## src/rtl/vec_accel_pkg.sv

```systemverilog
// rtl/vec_accel_pkg.sv - shared serializer state type and word/byte constants
package vec_accel_pkg;

    localparam int BYTES_PER_WORD = 4;
    localparam int BYTE_IDX_W     = $clog2(BYTES_PER_WORD);

    typedef enum logic [1:0] {
        IDLE = 2'd0,
        LOAD = 2'd1,
        SEND = 2'd2
    } out_ser_state_t;

endpackage

```

## src/rtl/sync_fifo.sv

```systemverilog
// rtl/sync_fifo.sv - single-clock word FIFO with registered count and flags
module sync_fifo #(
    parameter int DEPTH  = 16,
    parameter int WORD_W = 32
) (
    input  logic                     clk,
    input  logic                     rst,
    input  logic                     push_i,
    input  logic                     pop_i,
    input  logic [WORD_W-1:0]        wdata_i,
    output logic [WORD_W-1:0]        rdata_o,
    output logic                     full_o,
    output logic                     empty_o,
    output logic [$clog2(DEPTH):0]   count_o
);

    localparam int AW = $clog2(DEPTH);

    logic [WORD_W-1:0] mem_q [DEPTH];
    logic [AW-1:0]     wr_ptr_q;
    logic [AW-1:0]     rd_ptr_q;
    logic [AW:0]       count_q;
    logic              push_ok;
    logic              pop_ok;

    // A push while full is dropped outright, even if a pop frees a slot this cycle.
    assign push_ok = push_i && !full_o;
    assign pop_ok  = pop_i && !empty_o;

    assign full_o  = (count_q == (AW+1)'(DEPTH));
    assign empty_o = (count_q == '0);
    assign count_o = count_q;
    assign rdata_o = mem_q[rd_ptr_q];

    always_ff @(posedge clk) begin
        if (rst) begin
            wr_ptr_q <= '0;
            rd_ptr_q <= '0;
            count_q  <= '0;
        end else begin
            if (push_ok) begin
                wr_ptr_q <= wr_ptr_q + 1'b1;
            end
            if (pop_ok) begin
                rd_ptr_q <= rd_ptr_q + 1'b1;
            end
            case ({push_ok, pop_ok})
                2'b10:   count_q <= count_q + 1'b1;
                2'b01:   count_q <= count_q - 1'b1;
                default: count_q <= count_q;
            endcase
        end
    end

    always_ff @(posedge clk) begin
        if (push_ok) begin
            mem_q[wr_ptr_q] <= wdata_i;
        end
    end

endmodule

```

## src/rtl/output_blk.sv

```systemverilog
// rtl/output_blk.sv - word FIFO plus little-endian byte serializer; OUTPUT_BLK_DROP_CNT_EN adds drop_count
module output_blk
    import vec_accel_pkg::*;
#(
    parameter int DEPTH  = 16,
    parameter int WORD_W = 32
) (
    input  logic              clk,
    input  logic              rst,
    input  logic              set_output_blk,
    input  logic [WORD_W-1:0] data_in,
    output logic              output_blk_full,
    output logic              output_blk_empty,
    output logic [7:0]        tx_data,
    output logic              tx_valid,
    input  logic              tx_ready
`ifdef OUTPUT_BLK_DROP_CNT_EN
    ,
    output logic [15:0]       drop_count
`endif
);

    localparam logic [BYTE_IDX_W-1:0] LAST_IDX = BYTE_IDX_W'(BYTES_PER_WORD - 1);

    out_ser_state_t        state_q, state_d;
    logic [WORD_W-1:0]     shift_q, shift_d;
    logic [BYTE_IDX_W-1:0] idx_q, idx_d;

    logic                  fifo_pop;
    logic [WORD_W-1:0]     fifo_rdata;
    logic                  fifo_full;
    logic                  fifo_empty;
    logic [$clog2(DEPTH):0] fifo_count;

    sync_fifo #(
        .DEPTH  (DEPTH),
        .WORD_W (WORD_W)
    ) u_fifo (
        .clk     (clk),
        .rst     (rst),
        .push_i  (set_output_blk),
        .pop_i   (fifo_pop),
        .wdata_i (data_in),
        .rdata_o (fifo_rdata),
        .full_o  (fifo_full),
        .empty_o (fifo_empty),
        .count_o (fifo_count)
    );

    assign output_blk_full  = fifo_full;
    assign output_blk_empty = (fifo_count == '0) && (state_q == IDLE);
    assign tx_valid         = (state_q == SEND);
    assign tx_data          = tx_valid ? shift_q[7:0] : 8'h00;

    always_comb begin
        state_d  = state_q;
        shift_d  = shift_q;
        idx_d    = idx_q;
        fifo_pop = 1'b0;
        case (state_q)
            IDLE: begin
                if (!fifo_empty) begin
                    fifo_pop = 1'b1;
                    shift_d  = fifo_rdata;
                    idx_d    = '0;
                    state_d  = LOAD;
                end
            end
            LOAD: begin
                idx_d   = '0;
                state_d = SEND;
            end
            SEND: begin
                if (tx_ready) begin
                    if (idx_q == LAST_IDX) begin
                        idx_d = '0;
                        // Chain straight into the next word so only the LOAD cycle separates words.
                        if (!fifo_empty) begin
                            fifo_pop = 1'b1;
                            shift_d  = fifo_rdata;
                            state_d  = LOAD;
                        end else begin
                            shift_d  = '0;
                            state_d  = IDLE;
                        end
                    end else begin
                        shift_d = shift_q >> 8;
                        idx_d   = idx_q + 1'b1;
                    end
                end
            end
            default: begin
                state_d = IDLE;
            end
        endcase
    end

    always_ff @(posedge clk) begin
        if (rst) begin
            state_q <= IDLE;
            shift_q <= '0;
            idx_q   <= '0;
        end else begin
            state_q <= state_d;
            shift_q <= shift_d;
            idx_q   <= idx_d;
        end
    end

`ifdef OUTPUT_BLK_DROP_CNT_EN
    logic [15:0] drop_q;

    always_ff @(posedge clk) begin
        if (rst) begin
            drop_q <= '0;
        end else if (set_output_blk && fifo_full && (drop_q != 16'hFFFF)) begin
            drop_q <= drop_q + 16'd1;
        end
    end

    assign drop_count = drop_q;
`endif

endmodule

```

## config.mk

```make
export PLATFORM = ihp-sg13g2
export DESIGN_NAME = output_blk
export DESIGN_NICKNAME = d
export VERILOG_FILES = /design/src/rtl/vec_accel_pkg.sv /design/src/rtl/sync_fifo.sv /design/src/rtl/output_blk.sv
export SDC_FILE = /design/constraint.sdc
export NUM_CORES = 1
export LEC_CHECK = 0
export ABC_AREA = 1
export ABC_CLOCK_PERIOD_IN_PS = 1550
export BUFFER_PORTS_ARGS = -buffer_cell sg13g2_buf_2
export CAP_MARGIN = 20
export CORE_ASPECT_RATIO = 1.75
export CORE_MARGIN = 20
export CORE_UTILIZATION = 40
export CTS_CLUSTER_SIZE = 6
export DETAILED_ROUTE_END_ITERATION = 7
export GPL_ROUTABILITY_DRIVEN = 0
export GPL_TIMING_DRIVEN = 0
export SLEW_MARGIN = 20
export SYNTH_ARGS = -nofsm -noshare
export SYNTH_HDL_FRONTEND = slang
export SYNTH_HIERARCHICAL = 1
export SYNTH_SLANG_ARGS = --single-unit
export TNS_END_PERCENT = 20
```

## constraint.sdc

```tcl
create_clock -name clk -period 1.55 [get_ports clk]
set_input_delay 0.465 -clock clk [delete_from_list [all_inputs] [get_ports clk]]
set_output_delay 0.465 -clock clk [all_outputs]
set_load 0.02 [all_outputs]
```

# Word level (Yosys, flattened, before mapping)

Memory sizes are Yosys's and may differ from the RTL's. A register that Yosys moved wholly into a read port is not among the register bits.
Index checks and enable logic that the tools add are counted.

Add/subtract/negate cells: 5
Equal/unequal tests: 9
Muxes and demuxes: 24
Reductions and logical operators: 13

Operators by type and width:

| operator                                              | number |
|---|---|
| two-way mux 32 bit                                    | 4 |
| case mux 32 bit (2 select lines)                      | 1 |
| two-way mux 2 bit                                     | 6 |
| case mux 2 bit (3 select lines)                       | 2 |
| case mux 5 bit (2 select lines)                       | 1 |
| AND reduction 3 bit                                   | 3 |
| adder 4 x 1 -> 4 bit, second input constant           | 2 |
| two-way mux 4 bit                                     | 2 |
| two-way mux 8 bit                                     | 1 |
| equality test 2 bit, second input constant            | 3 |
| two-way mux 1 bit                                     | 6 |
| adder 5 x 1 -> 5 bit, second input constant           | 1 |
| equality test 5 bit, second input constant            | 1 |
| zero test 5 bit                                       | 1 |
| subtractor 5 x 1 -> 5 bit, second input constant      | 1 |
| equality test 2 x 1 -> 1 bit, second input constant   | 2 |
| inequality test 2 x 1 -> 1 bit, second input constant | 2 |
| nonzero test 2 bit                                    | 2 |
| logical AND 1 bit                                     | 3 |
| nonzero test 3 bit                                    | 1 |
| adder 2 x 1 -> 2 bit, second input constant           | 1 |
| zero test 1 bit                                       | 2 |
| zero test 2 bit                                       | 1 |
| inequality test 2 bit, second input constant          | 1 |
| case mux 1 bit (2 select lines)                       | 1 |

Bits in registers: 49
Memory bits (writable): 512
Input bits: 36
Memories kept: 1

Memories:

| memory       | depth | bits a word | rd ports | clocked after memory_dff | wr ports | line            | text |
|---|---|---|---|---|---|---|---|
| u_fifo.mem_q | 16    | 32          | 1        | 1                        | 1        | sync_fifo.sv:19 | `logic [WORD_W-1:0] mem_q [DEPTH];` |

# Longest topological paths before layout

Gate-level depths: netlist of run 1.

Depth in word-level cells: 8
Mapped depth: 19
Gate-level depth less buffers: 16

# Cells and area by module

The synthesis of run 1 kept the hierarchy.

Modules (own cells, without submodules):

| module     | instances | cells each | area an instance (µm²) | sequential area each (µm²) |
|---|---|---|---|---|
| sync_fifo  | 1         | 2929       | 46017.9                | 25915.1 |
| output_blk | 1         | 335        | 4262.0                 | 1763.6 |

# Least setup slack after synthesis of run 1

OpenSTA, ideal clock, no wires.

Path type: register -> register
From: register u_fifo.count_q[0], in the netlist u_fifo/count_o[0]
To: register u_fifo.count_q[4], in the netlist u_fifo/count_o[4]
Setup time: 0.119 ns
Arrival time: 1.486 ns
Data required time: 1.431 ns
Slack: -0.056 ns
Cell stages (with the launch flop): 19
Path buffers: 4
Period minus slack after synthesis: 1.606 ns
Path through: dfrbpq_1 buf_8 nor2_2 nand2_1 nor2b_2 inv_2 nand3_1 buf_2 buf_4 o21ai_1 nor2b_2 nand2_2 nand2_1 buf_8 nand2_1 a21oi_2 nand2_1 nand2_1 nor2b_2

Cells in the longest elaborated chain, start to end: 8
Elaborated cells on any way between the ends: 16

RTL lines:

| item                                                                  | line                               | text |
|---|---|---|
| start: declaration                                                    | sync_fifo.sv:22                    | `logic [AW:0] count_q;` |
| start signal: assignment                                              | sync_fifo.sv:48                    | `2'b10: count_q <= count_q + 1'b1;` |
| start signal: assignment                                              | sync_fifo.sv:49                    | `2'b01: count_q <= count_q - 1'b1;` |
| start signal: assignment                                              | sync_fifo.sv:50                    | `default: count_q <= count_q;` |
| zero test 5 bit *                                                     | sync_fifo.sv:31                    | `assign empty_o = (count_q == '0);` |
| via fifo_empty                                                        | output_blk.sv:32                   | `logic fifo_empty;` |
| two-way mux 1 bit *                                                   | output_blk.sv:62, output_blk.sv:78 |  |
| two-way mux 1 bit                                                     | output_blk.sv:75                   | `if (idx_q == LAST_IDX) begin` |
| two-way mux 1 bit                                                     | output_blk.sv:74                   | `if (tx_ready) begin` |
| case mux 1 bit (2 select lines) *                                     | output_blk.sv:60                   | `case (state_q)` |
| via fifo_pop                                                          | output_blk.sv:29                   | `logic fifo_pop;` |
| logical AND 1 bit *                                                   | sync_fifo.sv:28                    | `assign pop_ok = pop_i && !empty_o;` |
| equality test 2 x 1 -> 1 bit or equality test 2 bit (tied branches)   | sync_fifo.sv:47                    | `case ({push_ok, pop_ok})` |
| case mux 5 bit (2 select lines) or nonzero test 2 bit (tied branches) | -                                  |  |

Mark *: on every way through the listed nets, which the timed path passes. The rest lies on a longest branch.
A chain may end at the register's enable or synchronous reset.

==> results.ini, run 1 <==
[run_status]
status = finished with violations
violations = max-fanout violations, negative setup slack

[global_route]
grt_first_pass_wirelength_um = 233000
grt_overflow = 0
antenna_found_initial = 1
track_usage_pct = 14.2
grt_pass1_vias = 25200
grt_max_degree = 17

[timing]
hold_violations = 0
slew_viol_final = 0
tightest_slew_ns = 0.602
period_share_pct = 126
drv_fanout = 1
relSlewSlack_pct = 76.0
rsz0062_at_grt = true
layout_setup_ws_ns = -0.405
final.min_clock_period_ns = 1.96
fmax_mhz = 511
fin_worst_skew_ns = 0.0187
setup_viol = 93

[cells_and_area]
insertedDiodeCount = 0
nFillCells = 6850
final_area_um2 = 66900
final_nets = 4389
syn_to_final_growth_pct = 33.1
drive_gt1_share_pct = 17.0

[clock_tree]
clockBufferDepth = 3
clk_pin_slew_ns = 0.02
cts_hold_buffers = 0
cts_sinks = 565
cts_tree = built
cts_buffers = 112
root_buffer = buf_16
clkLatencyLatePin_ns = 0.35
htreeDepth = 4

[hold_path]
min_path_type = primary input to flip-flop
worstHoldStart = rst

[power_and_ir_drop]
p_sw_mw = 12.5
p_leak_nw = 4090
switching_share_pct = 25.2
clockPowerShare_pct = 31.6
power_frac_seq_pct = 47.3
power_density_nw_per_um2 = 739
p_int_mw = 37.0
p_total_mw = 49.5
pwr-share-comb_pct = 21.1
ir_drop_mv = 26.8

[floorplanning]
die_y_um = 509
initial_core_util_pct = 40.4
core_um2 = 125000
fp-row-count = 123
ios = 47
n_tap_cell = 0
fp.dieW_um = 308
dieArea_um2 = 157000

[synth]
post-synth-top-area-fraction_pct = 55.0
synth.avg_cell_area_um2 = 15.4
yosys_warnings = 4
synth_area_leaders = dfrbpq_1 (55%), o21ai_1 (13%), nand2_1 (10%), a21oi_1 (4.2%), nand3_1 (4.1%)
netlist_area_um2 = 50300
synth_cells = 3264
ys_ff_latch = 565
synth_seq_area_share_pct = 55.0
synth_top_cell_by_area = dfrbpq_1
yosys.cell_types.count = 29

[worst_setup_path]
end_kind = flip-flop
cp_top_family = compound AO/OA/AOI/OAI gates
slowest_delay_ns = 0.44
arrival_ns = 2.17
start_kind = flip-flop
cp_slowest_cell = o21ai_1
crit_buf_inv = 5
crit_chain = buf_8, buf_16, buf_16, buf_16, buf_16, o21ai_1, o21ai_1, a22oi_1, o21ai_1, a21oi_1, nor2_1
cp.required_ns = 1.76
cpMostUsedCell = buf_16
critical_path_class = flip-flop to flip-flop
crit_path_max_fanout = 8

[placed_design]
place_area_um2 = 56700
hpwl_um = 138000
portBuffers = 46

[routing]
wl_per_cell_um = 40.0
routed_wl_um = 175000
vias_per_cell = 6.49
drc_errors = 0
ant_nets = 0
initialDrtViolationCount = 2931
num_vias = 28300
first_pass_iters = 5

[job]
max-cap-violations = 0

registers in the layout, summed over array words and instances, names as in the netlist, named ones only:
signal / cells
state_q: 2
u_fifo/mem_q: 512
u_fifo/wr_ptr_q: 4
idx_q: 2
u_fifo/count_o: 5
u_fifo/rd_ptr_q: 4
shift_q: 32
kinds of logic after synthesis:
kind of cell,share of synthesized area (%)
other,0.0289
buffers and inverters,8.25
AO/OA/AOI/OAI,17.4
AND/OR/NAND/NOR,19.3
flip-flops,55.0
XOR/XNOR,0.0289
per-stage QoR:
| step | setup TNS, ns | util, % | setup WS [ns] | hold slack [ns] | instances |
|---|---|---|---|---|---|
| floorplan | 0 | - | 0.00194 | 0.257 | 3827 |
| global placement | -36.65 | 44.0 | -1.07 | 0.275 | 3873 |
| detailed placement | -197.06 | 45.6 | -1.41 | 0.276 | 4140 |
| CTS | -34.98 | 51.9 | -0.420 | 0.188 | 4324 |
| global route | -26.68 | 53.7 | -0.500 | 0.180 | 4359 |
| finish | -10.00 | 53.7 | -0.405 | 0.264 | 4359 |
cell usage after synthesis, drive strengths merged:
cell type  instances
and2              17
nand3            229
nor2b             10
nand3b            41
dfrbpq           565
inv              246
a21oi            233
o21ai            706
nor2             118
a22oi             19
nand2b            54
tiehi              2
buf              281
nor4               1
nor3              12
xnor2              1
nand2            729
repair_timing:
item | in CTS | in global routing
gates cloned | 0 | 0
setup buffers | 68 | 48
endpoints found under the setup margin | 520 | 522
endpoints found under the hold margin | 0 | 0
pin swaps | 73 | 113
resized for setup | 442 | 338
layout make-up:
class                           instances  area (um2)  share of cell area, %
Sequential cell                       565       27700                   41.4
Multi-Input combinational cell       2170       18900                   28.2
Timing Repair Buffer                  418        5940                   8.87
Clock buffer                          118        5160                   7.72
Tie cell                              565        4100                   6.13
Buffer                                275        3720                   5.56
Inverter                              246        1400                   2.09
Clock inverter                          2        16.3                 0.0244
routing by layer:
layer	part of all wire [%]	routed length, um	GRT usage, %
Metal2	47	82300	36.8
Metal3	32	55000	15.8
Metal4	21	37100	6.79
Metal5	0.096	167	0
worst paths after layout:
path              slack [ns]           to  depth (start not counted)
setup / recovery       -0.41  shift_q[30]                         11
hold reg to reg         0.27    flip-flop                          1
setup reg to reg       -0.41  shift_q[30]                         11
hold / removal          0.26   state_q[1]                          2
placed cells by master (no fill, tap or decap), types with 94 or more instances in the layout:
master / n
buf_4: 136
buf_8: 94
a21oi_1: 203
inv_1: 227
o21ai_1: 706
buf_2: 194
nand2_1: 679
buf_1: 228
nand3_1: 229
tiehi: 565
dfrbpq_1: 556
buf_16: 159
power by group through the flow:
stage / logic, mW / registers [mW] / clock network (mW)
6_report: 10.4 / 23.4 / 15.6
5_1_grt: 11.2 / 23.5 / 16.1
4_1_cts: 9.57 / 23.4 / 15.6
3_5_place_dp: 8.82 / 23.5 / 0
3_3_place_gp: 8.30 / 23.4 / 0
2_1_floorplan: 5.20 / 23.3 / 0
(Power assumes the default switching activity.)
==> inputs of run 2 (changes only) <==
--- a/config.mk
+++ b/config.mk
@@ -5,7 +5,6 @@
 export SDC_FILE = /design/constraint.sdc
 export NUM_CORES = 1
 export LEC_CHECK = 0
-export ABC_AREA = 1
 export ABC_CLOCK_PERIOD_IN_PS = 1550
 export BUFFER_PORTS_ARGS = -buffer_cell sg13g2_buf_2
 export CAP_MARGIN = 20
==> run 2 against run 1 <==
  * The run still ends with max-fanout violations, negative setup slack unresolved
  * Worst setup slack improved by 0.33 ns
  * Register-to-register slack improved by 0.33 ns
  * Critical path depth rose by 1
  * Critical endpoint is now shift_q[16]
==> results.ini, run 2 <==
[floorplanning]
ios = 47  ; unchanged
die_y_um = 507  ; -0.49%
core_um2 = 123000  ; -1.3%
dieArea_um2 = 155000  ; -0.95%
n_tap_cell = 0  ; unchanged
fp.dieW_um = 307  ; -0.46%
fp-row-count = 122  ; -0.81%
initial_core_util_pct = 40.5  ; +0.12 points

[placed_design]
portBuffers = 12  ; -74%
place_inst = 2458  ; -41%
hpwl_um = 85300  ; -38%

[timing]
fmax_mhz = 614  ; +20%
finalSetupTns_ns = -2.85  ; +7.16 ns
drv_fanout = 1  ; unchanged
relSlewSlack_pct = 87.3  ; +11 points
rsz0062_at_grt = true
fin_worst_skew_ns = 0.0113  ; -0.00745 ns
period_share_pct = 105  ; -21 points
setup_viol = 167  ; +80%
tightest_slew_ns = 0.318  ; -0.284 ns
hold_violations = 0  ; unchanged
slew_viol_final = 0  ; unchanged
final.min_clock_period_ns = 1.63  ; -0.328 ns
layout_setup_ws_ns = -0.0779  ; +0.328 ns

[routing]
drc_errors = 0  ; unchanged
vias_per_cell = 6.35  ; -2.3%
num_vias = 16700  ; -41%
first_pass_iters = 5  ; unchanged
wl_per_cell_um = 42.0  ; +4.9%
initialDrtViolationCount = 1045  ; -64%
routed_wl_um = 110000  ; -37%
ant_nets = 0  ; unchanged

[clock_tree]
clockBufferDepth = 3  ; unchanged
cts_buffers = 112  ; unchanged
htreeDepth = 4  ; unchanged
root_buffer = buf_16
clk_pin_slew_ns = 0.02  ; about the same
cts_sinks = 565  ; unchanged
cts_tree = built
clkLatencyLatePin_ns = 0.34  ; about the same

[run_status]
status = finished with violations
violations = max-fanout violations, negative setup slack

[cells_and_area]
final_cell_mix = tiehi (565), dfrbpq_1 (561), mux2_1 (515)
top_register = u_fifo/mem_q
final_common_cell = tiehi
largest_reg_flops = 512  ; unchanged
final_cells = 2625  ; -40%
syn_to_final_growth_pct = 26.4
insertedDiodeCount = 0  ; unchanged
final_nets = 2660  ; -39%
drive_gt1_share_pct = 17.3  ; +0.26 points

[synth]
ys.flop_type = dfrbpq_1
synth_xor_area_share_pct = 0.117  ; +0.088 points
yosys-mux-area-fraction_pct = 28.7  ; +29 points
synth_comb_area_leader = multiplexers
synth_seq_area_share_pct = 55.6  ; +0.59 points
synth_common_cells = dfrbpq_1 (565), mux2_1 (515), mux4_1 (128)
synth_cells = 1744  ; -47%
yosys_warnings = 4  ; unchanged
synth_area_leaders = dfrbpq_1 (56%), mux2_1 (19%), mux4_1 (9.8%), buf_16 (4.6%), buf_8 (2.4%)
yosys.cell_types.count = 40  ; +38%
synth-compound-area-share_pct = 2.96  ; -14 points
synth.most_common_cell = dfrbpq_1
post-synth-top-area-fraction_pct = 55.6  ; +0.59 points
netlist_area_um2 = 49700  ; -1.1%
synth_top_cell_by_area = dfrbpq_1
synthSimpleGateAreaFrac_pct = 3.10  ; -16 points
ys_ff_latch = 565  ; unchanged
synth.avg_cell_area_um2 = 28.5  ; +85%

[global_route]
grt_max_degree = 17  ; unchanged
grt_pass1_vias = 17300  ; -31%
grt_overflow = 0  ; unchanged
track_usage_pct = 9.16  ; -5.0 points
grt_first_pass_wirelength_um = 155000  ; -33%
antenna_found_initial = 0  ; -1

[worst_setup_path]
crit_path_max_fanout = 8  ; unchanged
cp_slowest_cell = or4_2
start_kind = flip-flop
crit_chain = buf_16, buf_16, or4_2, nor2_2, buf_2, buf_1, o21ai_1, buf_4, buf_8, buf_16, a221oi_1, nor3_1
cpMostUsedCell = buf_16
arrival_ns = 1.83  ; -0.34 ns
cp.required_ns = 1.75  ; about the same
critical_path_class = flip-flop to flip-flop
slowest_delay_ns = 0.26  ; -0.18 ns
end_kind = flip-flop

[power_and_ir_drop]
p_total_mw = 45.0  ; -8.9%
ir_drop_mv = 20.6  ; -23%
power_frac_seq_pct = 50.3  ; +3.0 points
p_sw_mw = 8.60  ; -31%
power_density_nw_per_um2 = 716  ; -3.1%
clockPowerShare_pct = 34.2  ; +2.6 points
p_leak_nw = 4330  ; +6.0%
switching_share_pct = 19.1  ; -6.1 points
pwr-share-comb_pct = 15.4  ; -5.7 points
p_int_mw = 36.4  ; -1.5%

[job]
max-cap-violations = 0  ; unchanged

[hold_path]
min_path_type = flip-flop to flip-flop

[run 2: cell count changes in the layout (fill, tap and decap cells not counted), sizes merged, moves of 220 or more]
cell,change
buf,-290
nand2,-686
o21ai,-696
inv,-239
mux2,+517
nand3,-220
[run 2: repair_timing]
action | CTS | global route
gates resized for setup | 312 | 68
setup endpoints to repair | 442 | 345
setup buffers | 32 | 28
hold buffers | 0 | 0
pin swaps | 56 | 42
[run 2: area by class of cell]
type | instances | area, um2
timing repair buffer | 209 | 3480
multi-input combinational | 955 | 17400
tie | 565 | 4100
clock inverter | 2 | 16.3
inverter | 7 | 39.9
clock buffer | 113 | 5130
sequential | 565 | 27700
fill | 6250 | 60000
buffer | 209 | 4990
[run 2: layer usage]
metal / part of all wire (%) / wire [um] / track usage [%] / vias up
Metal4: 3.9 / 4350 / 0.663 / 10
Metal2: 60 / 66300 / 25.5 / 8034
Metal5: 0.0073 / 8 / 0 / -
Metal1: - / - / - / 8264
Metal3: 36 / 39600 / 11.9 / 354
[run 2: worst max-delay path: cells and delay by family, from the launching register on]
kind                   cells  cell delay, ns
AOI/OAI and AO/OA          2            0.31
and+or+nand+nor            3            0.41
DFF                        1            0.20
buffers and inverters      7            0.57
[run 2: metrics by stage]
step / hold slack [ns] / area [um2] / setup WS (ns) / util, %
after global placement: 0.301 / 53900 / -0.558 / 43.9
after global routing: 0.263 / 62900 / -0.195 / 51.2
after floorplan: 0.283 / 53800 / 0.0148 / -
after detailed placement: 0.298 / 55000 / -1.03 / 44.7
after CTS: 0.261 / 62000 / -0.185 / 50.5
final: 0.313 / 62900 / -0.0779 / 51.2
[run 2: kinds of logic after synthesis]
group                     Yosys count
other                               2
buffers and inverters             222
xor gates and xnor gates            4
muxes                             645
DFF                               565
AOI/OAI and AO/OA                 129
and+or+nand+nor                   177
[run 2: path summary, 6_finish.rpt]
check        depth (start not counted)  slack [ns]                  from                   end
min                                  1        0.31  u_fifo/mem_q[10][30]  u_fifo/mem_q[10][30]
min reg2reg                          1        0.31  u_fifo/mem_q[10][30]  u_fifo/mem_q[10][30]
max                                 12       -0.08     u_fifo/count_o[1]           shift_q[16]
max reg2reg                         12       -0.08     u_fifo/count_o[1]           shift_q[16]
[run 2: power by group through the flow]
| stage | registers [mW] | clock network (mW) | logic (mW) |
|---|---|---|---|
| detailed placement | 22.8 | 0 | 5.65 |
| global route | 22.8 | 16.1 | 7.39 |
| finish | 22.7 | 15.4 | 6.95 |
| floorplan | 22.5 | 0 | 4.06 |
| CTS | 22.7 | 15.5 | 6.35 |
| global placement | 22.7 | 0 | 5.32 |
==> inputs of run 3 (changes only) <==
--- a/config.mk
+++ b/config.mk
@@ -6,7 +6,7 @@
 export NUM_CORES = 1
 export LEC_CHECK = 0
 export ABC_CLOCK_PERIOD_IN_PS = 1550
-export BUFFER_PORTS_ARGS = -buffer_cell sg13g2_buf_2
+export BUFFER_PORTS_ARGS = -buffer_cell sg13g2_buf_4
 export CAP_MARGIN = 20
 export CORE_ASPECT_RATIO = 1.75
 export CORE_MARGIN = 20
==> run 3 against run 2 <==
  * The run still ends with max-fanout violations, negative setup slack unresolved
  * First-iteration DRC count grew 21%
  * Maximum frequency fell by 2.2%
  * Sequential share of layout area fell by 0.089 points
  * Clock skew grew 0.0078 ns
  * Global-route usage about the same
  * Flip-flop and latch count did not move
  * Hold slack better by 0.0010 ns
  * Via count rose by 1.1%
  * Sequential power is essentially flat
  * Largest power group unchanged
==> results.ini, run 3 (synthesized netlist as in run 2, its figures left out) <==
[routing]
wl_metal3_um = 39800  ; +0.38%
wl_per_cell_um = 41.9  ; -0.16%
ant_nets = 0  ; unchanged
vias_per_cell = 6.41  ; +0.97%
initialDrtViolationCount = 1267  ; +21%
top_layer = Metal5
first_pass_iters = 4  ; -1
drt-metal2-wl_um = 66800  ; +0.72%
num_vias = 16800  ; +1.1%
routed_wl_um = 110000  ; about the same
wl_metal4_um = 3680  ; -15%
drc_errors = 0  ; unchanged

[power_and_ir_drop]
p_sw_mw = 8.64  ; +0.50%
power_density_nw_per_um2 = 718  ; +0.29%
switching_share_pct = 19.1  ; about the same
p_int_mw = 36.6  ; +0.50%
clockPowerShare_pct = 34.1  ; about the same
ir_drop_mv = 16.7  ; -19%
power_frac_seq_pct = 50.1  ; -0.2 points
pwr-share-comb_pct = 15.9  ; +0.5 points
p_leak_nw = 4320  ; -0.22%

[hold_path]
worstHoldStart = u_fifo/mem_q[9][19]
min_to = u_fifo/mem_q[9][19]
whs_path_depth = 1  ; unchanged
min_path_type = flip-flop to flip-flop

[timing]
slew_viol_final = 0  ; unchanged
relSlewSlack_pct = 89.7  ; +2.4 points
final.min_clock_period_ns = 1.67  ; +0.0371 ns
fmax_mhz = 601  ; -2.2%
fin_hold_ws_ns = 0.314  ; +0.00102 ns
drv_fanout = 1  ; unchanged
layout_setup_ws_ns = -0.115  ; -0.0371 ns
hold_violations = 0  ; unchanged
fin_worst_skew_ns = 0.0191  ; +0.00785 ns
setup_viol = 205  ; +23%
period_share_pct = 107  ; +2.4 points
tightest_slew_ns = 0.258  ; -0.0594 ns
rsz0062_at_grt = true

[worst_setup_path]
crit_path_max_fanout = 7  ; -1
start_kind = flip-flop
critical_path_class = flip-flop to flip-flop
cp.required_ns = 1.75  ; about the same
arrival_ns = 1.87  ; +0.04 ns
end_kind = flip-flop
reg2reg_slack_ns = -0.12  ; -0.04 ns
reg2reg_to = shift_q[17]
r2r.worst_path.cells = 12  ; unchanged
reg2reg_from = u_fifo/count_o[1]

[clock_tree]
clockBufferDepth = 3  ; unchanged
cts_tree = built
clkLatencyLatePin_ns = 0.35  ; about the same
cts_buffers = 112  ; unchanged
cts_hold_buffers = 0  ; unchanged
root_buffer = buf_16
clk_pin_slew_ns = 0.02  ; about the same
htreeDepth = 4  ; unchanged
cts_sinks = 565  ; unchanged

[placed_design]
portBuffers = 12  ; unchanged
hpwl_um = 85500  ; +0.25%
place_inst = 2459  ; +0.041%

[global_route]
track_usage_pct = 9.18  ; +0.019 points
grt_overflow = 0  ; unchanged
grt_pass1_vias = 17800  ; +2.6%
antenna_found_initial = 0  ; unchanged
grt_max_degree = 17  ; unchanged
grt_first_pass_wirelength_um = 157000  ; +0.70%

[floorplanning]
fp.dieW_um = 307  ; unchanged
ios = 47  ; unchanged
fp-row-count = 122  ; unchanged
core_um2 = 123000  ; unchanged
die_y_um = 507  ; unchanged
dieArea_um2 = 155000  ; unchanged
n_tap_cell = 0  ; unchanged
initial_core_util_pct = 40.5  ; unchanged

[cells_and_area]
nFillCells = 6275  ; +0.40%
largest_reg_flops = 512  ; unchanged
final_cells = 2628  ; +0.11%
drive_gt1_share_pct = 17.7  ; +0.40 points
final_common_cell = tiehi
insertedDiodeCount = 0  ; unchanged
syn_to_final_growth_pct = 26.7
final_cell_mix = tiehi (565), dfrbpq_1 (561), mux2_1 (515)
top_register = u_fifo/mem_q
final_nets = 2663  ; +0.11%

[run_status]
status = finished with violations
violations = max-fanout violations, negative setup slack

[job]
max-cap-violations = 0  ; unchanged

## run 3: cell types whose count changed in the layout (fill, tap and decap cells not counted), sizes merged
cell and delta:
buf +3
## run 3: worst max-delay path, cell delays in order (launching register included)
cell      delay [ns]
dfrbpq_2        0.20
buf_16          0.08
buf_16          0.07
or4_2           0.27
nor2_2          0.08
buf_2           0.10
buf_8           0.07
o21ai_1         0.06
buf_4           0.11
buf_8           0.09
buf_16          0.07
a221oi_1        0.24
nor3_1          0.08
## run 3: final cells by class
cell class	count	area [um2]	share of cell area [%]
Buffer	208	5000	7.93
Clock inverter	2	16.3	0.0259
Tie cell	565	4100	6.51
Sequential cell	565	27700	43.9
Clock buffer	113	5130	8.13
Multi-Input combinational cell	955	17500	27.7
Timing Repair Buffer	213	3580	5.68
Inverter	7	38.1	0.0605
## run 3: stage by stage
stage / util, % / setup TNS, ns / power [mW] / area [um2] / setup WS [ns]
detailed placement: 44.8 / -168.86 / 28.4 / 55000 / -1.01
CTS: 50.9 / -3.63 / 45.0 / 62500 / -0.207
global placement: 44.0 / -13.54 / 28.0 / 54000 / -0.549
floorplan: - / 0 / 26.6 / 53800 / 0.0148
finish: 51.3 / -9.07 / 45.3 / 63000 / -0.115
global route: 51.3 / -43.33 / 46.4 / 63000 / -0.242
## run 3: power by group through the flow
stage | Sequential [mW] | Clock [mW] | Combinational [mW]
after floorplan | 22.5 | 0 | 4.06
after global placement | 22.7 | 0 | 5.34
after detailed placement | 22.8 | 0 | 5.67
after CTS | 22.6 | 15.5 | 6.90
after global routing | 22.8 | 16.0 | 7.61
final | 22.7 | 15.4 | 7.19
## run 3: routing by layer
metal	global-route usage, %	vias up
Metal3	11.9	404
Metal2	26.0	8181
Metal5	0	-
Metal4	0.239	2
Metal1	-	8256
## run 3: how the worst max path moves through the flow
stage,cells after the start,slack [ns],start,to
2_1_floorplan,12,0.01,u_fifo/count_o[0],u_fifo/count_o[3]
3_3_place_gp,8,-0.55,flip-flop,shift_q[16]
3_5_place_dp,10,-1.01,flip-flop,shift_q[21]
4_1_cts,6,-0.21,u_fifo/count_o[2],output_blk_full
5_1_grt,12,-0.24,u_fifo/count_o[1],shift_q[17]
6_report,12,-0.12,u_fifo/count_o[1],shift_q[17]
## run 3: repair_timing
item                                    4_1_cts  5_1_grt
pin swaps                                    81       23
setup buffers                                49       20
cloned                                        0        0
gates resized for setup                     328       60
endpoints found under the setup margin      502      378
